<file path="src/rtl/bcd_display_scanner.sv">
// bcd_display_scanner: captures a binary value, converts it to BCD one bit
// per clock (shift-add-3), and time-multiplexes the committed digits onto a
// single BCD nibble with a one-hot digit select.
//
// Parameters
//   WIDTH     binary input width (>=1)
//   DIGITS    display digits (>=1), digit 0 least significant
//   SCAN_DIV  clocks each digit stays selected (>=1)
//
// Ports
//   clk        in   system clock, rising edge
//   reset      in   synchronous active-high reset
//   value      in   [WIDTH-1:0] unsigned value to display
//   load       in   capture request, honoured only when idle
//   busy       out  conversion in progress
//   bcd        out  [3:0] nibble of the selected digit
//   digit_sel  out  [DIGITS-1:0] one-hot select of the current digit
//
// Build option
//   LEADING_ZERO_BLANK_EN  when defined, digits above the most significant
//                          nonzero digit are blanked (digit_sel forced to 0).

module bcd_display_scanner #(
  parameter int WIDTH    = 8,
  parameter int DIGITS   = 3,
  parameter int SCAN_DIV = 1000
) (
  input  logic              clk,
  input  logic              reset,
  input  logic [WIDTH-1:0]  value,
  input  logic              load,
  output logic              busy,
  output logic [3:0]        bcd,
  output logic [DIGITS-1:0] digit_sel
);

  localparam int AW = 4 * DIGITS;
  localparam int CW = $clog2(WIDTH + 1);
  localparam int IW = (DIGITS > 1) ? $clog2(DIGITS) : 1;
  localparam int DW = (SCAN_DIV > 1) ? $clog2(SCAN_DIV) : 1;
  localparam int VW = (WIDTH > 64) ? WIDTH : 64;

  // 10**n, saturating at all-ones once it no longer fits in 64 bits
  function automatic logic [63:0] pow10(input int n);
    logic [63:0] p;
    p = 64'd1;
    for (int k = 0; k < n; k++) begin
      if (p > 64'd1844674407370955161) return '1;
      p = p * 64'd10;
    end
    return p;
  endfunction

  localparam logic [63:0] LIMIT = pow10(DIGITS);

  typedef enum logic [1:0] {
    S_IDLE,
    S_SHIFT,
    S_COMMIT
  } state_t;

  state_t            r_state;
  logic              r_busy;
  logic [WIDTH-1:0]  r_sr;
  logic [AW-1:0]     r_acc;
  logic [CW-1:0]     r_cnt;
  logic              r_ovf;
  logic [AW-1:0]     r_dig;
  logic [DIGITS-1:0] r_blank;
  logic [DW-1:0]     r_div;
  logic [IW-1:0]     r_idx;

  logic [AW-1:0]     w_adj;
  logic [AW-1:0]     w_acc_nxt;
  logic [AW-1:0]     w_commit;
  logic [DIGITS-1:0] w_blank;
  logic              w_ovf;
  logic [3:0]        w_bcd;
  logic [DIGITS-1:0] w_sel;

  // Values that cannot be shown in DIGITS decimal places are flagged at
  // capture so COMMIT can substitute the error glyph.
  assign w_ovf = (VW'(value) >= VW'(LIMIT));

  // Add-3 correction on every nibble that would exceed 9 after doubling
  always_comb begin
    w_adj = '0;
    for (int i = 0; i < DIGITS; i++) begin
      if (r_acc[4*i +: 4] >= 4'd5)
        w_adj[4*i +: 4] = r_acc[4*i +: 4] + 4'd3;
      else
        w_adj[4*i +: 4] = r_acc[4*i +: 4];
    end
  end

  assign w_acc_nxt = {w_adj[AW-2:0], r_sr[WIDTH-1]};

  assign w_commit = r_ovf ? {DIGITS{4'hE}} : r_acc;

`ifdef LEADING_ZERO_BLANK_EN
  // Walk down from the top digit; a digit is blank while every digit at or
  // above it is zero. Digit 0 always shows, overflow glyphs always show.
  always_comb begin
    logic z;
    z = 1'b1;
    w_blank = '0;
    for (int i = DIGITS - 1; i >= 1; i--) begin
      z = z & (r_acc[4*i +: 4] == 4'd0);
      w_blank[i] = z & ~r_ovf;
    end
  end
`else
  assign w_blank = '0;
`endif

  // Conversion FSM
  always_ff @(posedge clk) begin
    if (reset) begin
      r_state <= S_IDLE;
      r_busy  <= 1'b0;
      r_sr    <= '0;
      r_acc   <= '0;
      r_cnt   <= '0;
      r_ovf   <= 1'b0;
      r_dig   <= '0;
      r_blank <= '0;
    end else begin
      unique case (r_state)
        S_IDLE: begin
          if (load) begin
            r_sr    <= value;
            r_acc   <= '0;
            r_cnt   <= CW'(WIDTH);
            r_ovf   <= w_ovf;
            r_state <= S_SHIFT;
            r_busy  <= 1'b1;
          end
        end
        S_SHIFT: begin
          r_acc <= w_acc_nxt;
          r_sr  <= r_sr << 1;
          r_cnt <= r_cnt - CW'(1);
          if (r_cnt == CW'(1))
            r_state <= S_COMMIT;
        end
        S_COMMIT: begin
          r_dig   <= w_commit;
          r_blank <= w_blank;
          r_state <= S_IDLE;
          r_busy  <= 1'b0;
        end
        default: begin
          r_state <= S_IDLE;
          r_busy  <= 1'b0;
        end
      endcase
    end
  end

  // Free-running scan divider and digit index
  always_ff @(posedge clk) begin
    if (reset) begin
      r_div <= '0;
      r_idx <= '0;
    end else if (r_div == DW'(SCAN_DIV - 1)) begin
      r_div <= '0;
      if (r_idx == IW'(DIGITS - 1))
        r_idx <= '0;
      else
        r_idx <= r_idx + IW'(1);
    end else begin
      r_div <= r_div + DW'(1);
    end
  end

  // Register-only selection: committed digit and its select line
  always_comb begin
    w_bcd = 4'd0;
    w_sel = '0;
    for (int i = 0; i < DIGITS; i++) begin
      if (r_idx == IW'(i)) begin
        w_bcd    = r_dig[4*i +: 4];
        w_sel[i] = ~r_blank[i];
      end
    end
  end

  assign busy      = r_busy;
  assign bcd       = w_bcd;
  assign digit_sel = w_sel;

endmodule

</file>
<file path="config.mk">
export PLATFORM = ihp-sg13g2
export DESIGN_NAME = bcd_display_scanner
export DESIGN_NICKNAME = d
export VERILOG_FILES = /design/src/rtl/bcd_display_scanner.sv
export SDC_FILE = /design/constraint.sdc
export NUM_CORES = 1
export LEC_CHECK = 0
export ABC_AREA = 1
export BUFFER_PORTS_ARGS = -buffer_cell sg13g2_buf_2
export CAP_MARGIN = 10
export CORE_MARGIN = 20
export CORE_UTILIZATION = 59
export CTS_CLUSTER_SIZE = 6
export DETAILED_ROUTE_END_ITERATION = 10
export HOLD_SLACK_MARGIN = 0.15
export PLACE_DENSITY = 0.82
export REMOVE_ABC_BUFFERS = 1
export SLEW_MARGIN = 0
export SYNTH_ARGS = -nofsm -noshare
export SYNTH_HDL_FRONTEND = slang
export SYNTH_SLANG_ARGS = --single-unit
</file>
<file path="constraint.sdc">
create_clock -name clk -period 1.2 [get_ports clk]
set_clock_uncertainty 0.1 [all_clocks]
set_input_delay 0.12 -clock clk [delete_from_list [all_inputs] [get_ports clk]]
set_output_delay 0.12 -clock clk [all_outputs]
set_load 0.02 [all_outputs]
</file>
## After elaboration in Yosys (flattened, before gate mapping)

Cells that the tools add are included.

| storage, ports and cells | value |
|---|---|
| bits in read-only memories | 0 |
| register bits | 51 |
| RAM bits | 0 |
| latch bits | 0 |
| memories | 0 |
| word-level logic and storage cells | 54 |
| input port bits | 11 |

| cells by class | value |
|---|---|
| divide/modulo/power cells | 0 |
| order comparisons | 3 |
| bitwise operators | 1 |
| shifts and indexed selects | 0 |
| reduce and logical (&&, ||, !) cells | 7 |
| add/subtract/negate cells | 6 |
| multiply operators | 0 |
| muxes and demuxes | 21 |
| eq/ne operators | 8 |

Operators with widths:

| kind | number |
|---|---|
| 4-bit 2-to-1 mux | 6 |
| 12-bit one-hot mux with 2 select lines | 1 |
| 8-bit one-hot mux with 2 select lines | 1 |
| 4-bit by 3-bit greater-or-equal comparator with 1-bit output, second input constant | 3 |
| 12-bit 2-to-1 mux | 1 |
| 10-bit by 1-bit adder with 10-bit output, second input constant | 1 |
| 10-bit equality test, second input constant | 1 |
| 4-bit by 2-bit adder with 4-bit output, second input constant | 2 |
| 8-bit 2-to-1 mux | 1 |
| 4-bit one-hot mux with 2 select lines | 1 |
| 2-bit 2-to-1 mux | 3 |
| 2-bit AND reduction | 3 |
| 2-bit by 1-bit equality test with 1-bit output, second input constant | 2 |
| 2-bit equality test, second input constant | 2 |
| 4-bit by 1-bit equality test with 1-bit output, second input constant | 1 |
| 2-bit logical NOT | 2 |
| 1-bit 2-to-1 mux | 4 |
| 2-bit inequality test, second input constant | 2 |
| 2-bit one-hot mux with 2 select lines | 1 |
| 4-bit by 1-bit subtractor with 4-bit output, second input constant | 1 |
| 3-bit by 2-bit adder with 3-bit output, second input constant | 1 |
| 3-bit 2-to-1 mux | 1 |
| 2-bit by 1-bit adder with 2-bit output, second input constant | 1 |
| 1-bit one-hot mux with 2 select lines | 1 |
| 3 further kinds | 3 |

## Depth between registers and ports, before layout

Gate-level depths: netlist of the first run.

| logic depth | value |
|---|---|
| depth after elaboration | 4 |
| mapped depth | 9 |

## Worst setup path before layout of the first run

OpenSTA, ideal clock, no wires.

| path | value |
|---|---|
| kind | flip-flop to flip-flop |
| from | reg r_div[0] |
| to | reg r_div[9] |
| cell stages (with the launch flop) | 8 |
| data arrival time | 765 ps |
| buffers on the path | 0 |
| required time | 980 ps |
| path slack | 214 ps |
| library setup time | 120 ps |
| cells stage by stage | dfrbpq_1 nand2_2 nor3_2 nand3_1 nor2b_2 nand2_2 nand2b_2 nor2b_1 |

| on the way | value |
|---|---|
| longest elaborated chain between the ends | 2 |
| elaborated cells on any way between the ends | 3 |

RTL lines:

| item | line | RTL |
|---|---|---|
| from (decl) | 70 | `logic [DW-1:0] r_div;` |
| from (signal assigned) | 172 | `r_div <= r_div + DW'(1);` |
| branches (longest 2 deep; another with 10-bit by 1-bit adder with 10-bit output) | -- |  |

Several ways; the timed one is not identified.
A chain may end at the register's enable or synchronous reset.

## Worst setup path after layout of the first run

| path | value |
|---|---|
| from | in load |
| to | reg r_cnt[3] |

| on the way | value |
|---|---|
| longest elaborated chain between the ends | 2 |

RTL lines:

| item | line | RTL |
|---|---|---|
| from (decl) | 31 | `input logic load,` |
| 2-bit inequality test (no source line) | -- |  |
| 2-bit AND reduction (no source line) | -- |  |
| to (signal assigned) | 133 | `r_cnt <= CW'(WIDTH);` |
| to (signal assigned) | 142 | `r_cnt <= r_cnt - CW'(1);` |
| to (decl) | 66 | `logic [CW-1:0] r_cnt;` |

Every way passes these cells.

==> results.cfg, run 1 <==
[timing]
fin_crit_sh = 0.942
drv_fanout = 0
layout_min_cycle_time_ps = 1130
setup_slack_ps = 70.0
hold_violations = 0
slew_violations = 0
rsz0062_at_grt = no
tns_ps = 0
slew_headroom = 0.926
setup_viol = 0
worst_slew_pin_slew_ps = 186
timing.hold.ws_ps = 192
clock.fmax_mhz = 885

[place]
dpl.hpwl_um = 5270
dpl_worst_slack_ps = 90.6
port_buffers = 18
placed_cells = 353
routabilityCongestion = 0.489

[yosys]
synth_seq_cells = 51
synth_area_mm2 = 0.00438
synthCells = 276
synth_warnings = 1
seq_area_frac_synth = 0.571
synth.avg_cell_area_um2 = 15.9
synth.distinct_cells = 23

[detailed_routing]
route.metal3.wl_um = 2870
route.detailed.drc = 0
drt-vias-per-instance = 5.34
dr_wl_metal4_um = 198
firstDrtPassIters = 4
final_antenna_net_count = 0
wirelength_um = 7120
routed.top_layer = Metal4
drt_iter0_markers = 76
drt-metal2-wl_um = 4050
vias = 2028
avgRoutedWirePerCell_um = 18.7

[finish]
area_growth_pct = 22.3
fillers = 332
fin_nets = 388
fin_util = 0.749
fin_cells = 380
drive_gt1_frac = 0.132
multi_input_area_mm2 = 0.00167
antennaDiodeCount = 0
seqCellArea_mm2 = 0.00250

[min_path]
min_path_cells = 1
min_path_type = reg -> reg

[power]
power.density_mw_per_mm2 = 661
leakagePower_nw = 139
peakVddDrop_mv = 6.93

[critical_path]
path_class = in -> reg
reg2regPathDepth = 7
cp_common_cell = o21ai_1
critPathTopFamily = buffers and inverters
path_buf_inv = 4
cpPeakStageDelay_ps = 390
worstPathArrival_ps = 1140
path_depth = 8
critPathMaxFanout = 8
path_cells = buf_2 -> dlygate4sd3_1 -> o21ai_1 -> inv_2 -> buf_4 -> o21ai_1 -> nand2b_1 -> a21oi_1
cp-end-kind = flip-flop
required_ps = 1210
crit_path_start_kind = primary input
critPathSlowestCell = dlygate4sd3_1

[flow_run]
maxCapViolCount = 0

[die]
die_w_um = 126
die_area_mm2 = 0.0159
taps = 0
die_h_um = 126
pin_count = 19
start_util = 0.612
core_area_mm2 = 0.00715
row_count = 22

[clocking]
clk_pin_slew_ps = 50
cts_tree = done
clk_latency_ps = 230
numClockSinks = 51
cts_root_buf = buf_4
clock_path_buffers = 2
cts-htree-levels = 3
cts_buffers = 9

[global_routing]
grt_pass1_wl_um = 11600
gr-total-overflow = 0
grt_max_degree = 9
grt_pass1_vias = 2005
grt_util_all_layers = 0.0644
antenna_found_initial = 0

[status]
status = finished, final reports clean
## power by group
group | total (W) | internal, W | switching, W
clock | 0.000655 | 0.000289 | 0.000365
sequential | 0.00251 | 0.00246 | 0.0000507
combinational | 0.000375 | 0.000148 | 0.000227
total | 0.00354 | 0.00290 | 0.000643
## path summary, 6_finish.rpt
kind,startpoint,end,slack (ps)
max reg2reg,r_div[0],r_div[9],110
min,r_div[0],r_div[0],190
min reg2reg,r_div[0],r_div[0],190
max,load,r_cnt[3],70
## per-layer routing
metal	vias to the layer above	global-route usage
Metal1	1124	-
Metal2	850	0.177
Metal3	54	0.0918
Metal4	0	0
Metal5	-	0
## sequential cells by signal, indices dropped and copies added (netlist names)
register	cells
r_idx	2
r_div	10
r_sr	8
busy	1
r_dig	12
r_acc	12
r_cnt	4
r_state	2
## cell families after synthesis
group / synth area share
compound gates: 0.184
simple gates: 0.194
flops: 0.571
buf+inv: 0.0498
other cells: 0.00166
## synth_stat cells
cell      instances  area [µm²]
nor2b_1           4        36.3
nor2_1           18         131
nor3_2            1        16.3
buf_2             1        9.07
nand2_1          37         269
a22oi_1           3        32.5
and2_1            1        9.07
nor2b_2           1        12.7
nand3b_1          1        12.7
a21oi_1          36         327
nand2b_1          6        54.4
buf_1             6        43.5
tiehi             1        7.26
nor3_1            8        72.6
inv_2             4        29.0
nand3_1          17         154
inv_1            25         136
nand2_2           3        32.7
o21ai_1          45         408
dfrbpq_1         51        2500
nand2b_2          1        14.5
nor2_2            3        32.7
a21o_1            3        38.1
## cell type report
class                   count  share of cell area
flip-flops and latches     51               0.467
multi-input cells         188               0.311
repair buffers             47              0.0922
tie cells                  51              0.0691
inverters                  29              0.0308
clock buffers               9              0.0244
clock inverters             5             0.00508
## metrics by stage
step | area [µm²] | total power [W]
5_1_grt | 5350 | 0.00366
3_3_place_gp | 4970 | 0.00285
6_report | 5350 | 0.00354
4_1_cts | 5330 | 0.00354
3_5_place_dp | 4970 | 0.00287
2_1_floorplan | 4690 | 0.00274
## timing repair
action                                  4_1_cts  5_1_grt
resized for setup                             1        9
pin swaps                                     0        3
endpoints found under the setup margin        1       20
hold buffers                                 12        0
hold endpoints to repair                     31        0
setup buffers                                 0        2
cloned                                        0        0
## layout by cell type, fill, tap and decap left out, drive strengths merged
master / instances
inv: 34
nand3b: 1
a22oi: 3
buf: 45
a21oi: 36
nand2: 40
nand2b: 7
nor2b: 5
dlygate4sd3: 11
o21ai: 45
nand3: 17
a21o: 3
nor2: 21
tiehi: 51
nor3: 9
dfrbpq: 51
and2: 1
(Power assumes the default switching activity.)
==> run 2, diff against run 1 <==
==> constraint.sdc (replaced) <==
create_clock -name clk -period 1.2 [get_ports clk]
set_clock_uncertainty 0.1 [all_clocks]
set_input_delay 0.06 -clock clk [delete_from_list [all_inputs] [get_ports clk]]
set_output_delay 0.06 -clock clk [all_outputs]
set_load 0.02 [all_outputs]
==> run 2 against run 1 <==
  * Critical path depth fell by 3
  * Highest routed layer unchanged
  * Worst hold slack got worse by 5.6 ps
  * Power fell by 0.66%
  * Register-to-register slack got worse by 50 ps
  * Die area did not move
  * Largest cell class unchanged
  * Sequential share of layout area rose by 0.28 points
==> results.cfg, run 2 (same netlist as run 1, synthesis figures left out) <==
[critical_path]
crit_path_start_kind = flip-flop
setup.worst_path.end = r_sr[0]
r2r_start = r_state[0]
worstPathArrival_ps = 1140
reg2reg_setup_slack_ps = 60
path_class = reg -> reg
reg2regPathDepth = 5
path_depth = 5
critPathMaxFanout = 4
crit_start = r_state[0]
rr_endpoint = r_sr[0]
cpPeakStageDelay_ps = 380
path_buf_inv = 2
required_ps = 1210
cp-end-kind = flip-flop
critPathTopFamily = buffers and inverters
critPathSlowestCell = dlygate4sd3_1
path_cells = inv_2 -> nand3_1 -> nand2b_1 -> dlygate4sd3_1 -> a21oi_1

[flow_run]
maxCapViolCount = 0

[detailed_routing]
route.detailed.drc = 0
drt-metal2-wl_um = 3890
drt-vias-per-instance = 5.36
avgRoutedWirePerCell_um = 18.5
dr_wl_metal4_um = 275
wirelength_um = 7000
firstDrtPassIters = 4
drt_iter0_markers = 138
vias = 2026
final_antenna_net_count = 0
route.metal3.wl_um = 2840

[place]
routabilityCongestion = 0.488
port_buffers = 18
dpl_worst_slack_ps = 95.8
dpl.hpwl_um = 5240

[min_path]
min_path_cells = 1
min_path_type = reg -> reg

[die]
pin_count = 19
die_w_um = 126
core_area_mm2 = 0.00715
start_util = 0.612
die_h_um = 126
taps = 0
die_area_mm2 = 0.0159
row_count = 22

[clocking]
clk_latency_ps = 230
clock_path_buffers = 2
numClockSinks = 51
clk_pin_slew_ps = 50
cts_tree = done
cts_buffers = 9
cts_root_buf = buf_4
cts-htree-levels = 3

[status]
status = finished, final reports clean

[power]
power.density_mw_per_mm2 = 661
leakagePower_nw = 140
peakVddDrop_mv = 7.10

[timing]
fin_crit_sh = 0.948
rsz0062_at_grt = no
hold_violations = 0
worst_slew_pin_slew_ps = 325
layout_min_cycle_time_ps = 1140
clock.fmax_mhz = 879
setup_viol = 0
tns_ps = 0
setup_slack_ps = 62.0
drv_fanout = 0
slew_violations = 0
slew_headroom = 0.870

[global_routing]
grt_pass1_wl_um = 11400
grt_max_degree = 9
grt_pass1_vias = 1996
grt_util_all_layers = 0.0631
gr-total-overflow = 0
antenna_found_initial = 0

[finish]
fillers = 328
fin_util = 0.744
antennaDiodeCount = 0
reg_top3 = r_acc x12, r_dig x12, r_div x10
fin_nets = 386
drive_gt1_frac = 0.116
final_cell_mix = dfrbpq_1, tiehi, o21ai_1
area_growth_pct = 21.5
-- run 2: layer usage --
metal / vias to the layer above / part of all wire / GRT usage
Metal4: 0 / 0.039 / 0.00120
Metal5: - / 0 / 0
Metal2: 857 / 0.56 / 0.173
Metal3: 55 / 0.40 / 0.0894
Metal1: 1114 / - / -
-- run 2: final cells by class --
cell class | instances | area (µm²) | area share
Clock buffer | 9 | 131 | 0.0246
Multi-Input combinational cell | 188 | 1660 | 0.311
Tie cell | 51 | 370 | 0.0696
Inverter | 29 | 165 | 0.0310
Clock inverter | 5 | 27.2 | 0.00512
Timing Repair Buffer | 45 | 470 | 0.0884
Sequential cell | 51 | 2500 | 0.470
-- run 2: power by group --
group          internal [W]  switching [W]
clock network      0.000289       0.000359
registers           0.00246      0.0000489
logic              0.000137       0.000223
total               0.00289       0.000631
-- run 2: worst min-delay path by stage --
stage	start	to	slack [ps]
2_1_floorplan	reset	r_acc[11]	10
3_3_place_gp	reset	r_acc[11]	130
3_5_place_dp	reset	r_acc[11]	140
4_1_cts	r_div[0]	r_div[0]	180
5_1_grt	r_div[0]	r_div[0]	190
6_report	r_div[0]	r_div[0]	190
-- run 2: repair_timing --
item                                    4_1_cts  5_1_grt
hold endpoints to repair                     35        0
setup buffers                                 0        1
resized for setup                             0        2
endpoints found under the setup margin        0        6
hold buffers                                 11        0
-- run 2: per-stage QoR --
| step | std cells | hold slack [ps] | instance area [µm²] | power (W) |
|---|---|---|---|---|
| 2_1_floorplan | 319 | 12.7 | 4690 | 0.00274 |
| 3_3_place_gp | 352 | 128 | 4970 | 0.00285 |
| 3_5_place_dp | 352 | 138 | 4970 | 0.00287 |
| 4_1_cts | 377 | 184 | 5310 | 0.00352 |
| 5_1_grt | 378 | 195 | 5320 | 0.00364 |
| 6_report | 378 | 186 | 5320 | 0.00352 |
==> run 3, diff against run 2 <==
==> constraint.sdc (replaced) <==
create_clock -name clk -period 1.24 [get_ports clk]
set_clock_uncertainty 0.1 [all_clocks]
set_input_delay 0.062 -clock clk [delete_from_list [all_inputs] [get_ports clk]]
set_output_delay 0.062 -clock clk [all_outputs]
set_load 0.02 [all_outputs]
==> run 3 against run 2 <==
  * Core utilization decreased by 0.46 points
  * First-iteration DRC count fell by 3.6%
  * Sequential share of layout area rose by 0.29 points
  * Maximum frequency shrank 1.8%
  * Sequential power fell by 3%
  * Design area shrank 0.61%
==> results.cfg, run 3 (same netlist as run 1, synthesis figures left out) <==
[timing]
setup_slack_ps = 80.7
fin_crit_sh = 0.935
timing.hold.ws_ps = 192
slew_violations = 0
drv_fanout = 0
layout_min_cycle_time_ps = 1160
clock.fmax_mhz = 863
rsz0062_at_grt = no
hold_violations = 0
worst_slew_pin_slew_ps = 343
setup_viol = 0
slew_headroom = 0.863
tns_ps = 0

[die]
die_h_um = 126
taps = 0
pin_count = 19
core_area_mm2 = 0.00715
die_w_um = 126
row_count = 22
start_util = 0.612
die_area_mm2 = 0.0159

[clocking]
cts_setup_buffers = 0
clk_pin_slew_ps = 50
cts_tree = done
clk_latency_ps = 230
cts-htree-levels = 3
numClockSinks = 51
clock_path_buffers = 2
cts_root_buf = buf_4
cts_buffers = 9

[global_routing]
gr-total-overflow = 0
grt_util_all_layers = 0.0651
grt_pass1_vias = 2054
grt_max_degree = 9
grt_pass1_wl_um = 11800
antenna_found_initial = 0

[place]
dpl_worst_slack_ps = 126
dpl.hpwl_um = 5270
placed_cells = 350
routabilityCongestion = 0.487
port_buffers = 18

[finish]
fin_nets = 383
drive_gt1_frac = 0.112
antennaDiodeCount = 0
area_growth_pct = 20.8
fin_cells = 375
reg_top3 = r_acc x12, r_dig x12, r_div x10
final_cell_mix = dfrbpq_1, tiehi, o21ai_1

[critical_path]
critPathTopFamily = buffers and inverters
cpPeakStageDelay_ps = 380
worstPathArrival_ps = 1160
critPathSlowestCell = dlygate4sd3_1
required_ps = 1240
crit_path_start_kind = flip-flop
critPathMaxFanout = 3
path_class = reg -> reg
path_buf_inv = 2
cp-end-kind = flip-flop
path_cells = inv_1 -> nand3_1 -> nand2b_1 -> dlygate4sd3_1 -> a21oi_1

[min_path]
min_path_type = reg -> reg

[flow_run]
maxCapViolCount = 0

[power]
peakVddDrop_mv = 4.31
leakagePower_nw = 142
power.density_mw_per_mm2 = 642
power.total_w = 0.00339

[detailed_routing]
drt-vias-per-instance = 5.39
final_antenna_net_count = 0
drt_iter0_markers = 133
firstDrtPassIters = 4
avgRoutedWirePerCell_um = 18.4
vias = 2021
route.detailed.drc = 0
wirelength_um = 6920

[status]
status = finished, final reports clean
run 3: cell type report:
class                      count  area, µm²
inverter                      29        165
tie                           51        370
clock inverter                 5       27.2
multi-input combinational    188       1650
sequential                    51       2500
fill                         332       1860
timing repair buffer          42        441
clock buffer                   9        131
run 3: path summary, 6_finish.rpt:
check             start      end  slack [ps]  cells after the start
max          r_state[1]  r_sr[0]          80                      5
min          r_state[1]     busy         190                      1
max reg2reg  r_state[1]  r_sr[0]          80                      5
min reg2reg  r_state[1]     busy         190                      1
run 3: stage by stage:
stage,utilization,area [µm²]
3_5_place_dp,0.692,4950
2_1_floorplan,-,4690
4_1_cts,0.740,5290
3_3_place_gp,0.692,4950
5_1_grt,0.740,5290
6_report,0.740,5290
run 3: worst reg2reg max path, stage delays in order (launching register included):
cell and delay (ps):
dfrbpq_1 200, inv_1 60, nand3_1 110, nand2b_1 100, dlygate4sd3_1 380, a21oi_1 80
run 3: routing by layer:
layer / vias up / GRT usage / wire length (µm) / share of wire
Metal3: 36 / 0.0934 / 2920 / 0.42
Metal1: 1109 / - / - / -
Metal4: 0 / 0 / 151 / 0.022
Metal5: - / 0 / 0 / 0
Metal2: 876 / 0.178 / 3850 / 0.56
run 3: repair_timing:
item / 4_1_cts / 5_1_grt
hold buffers: 11 / 0
hold endpoints to repair: 35 / 0
gates resized for setup: 0 / 0
run 3: power by group:
group	internal, W	switching, W
logic	0.000126	0.000211
registers	0.00238	0.0000466
clock network	0.000280	0.000351
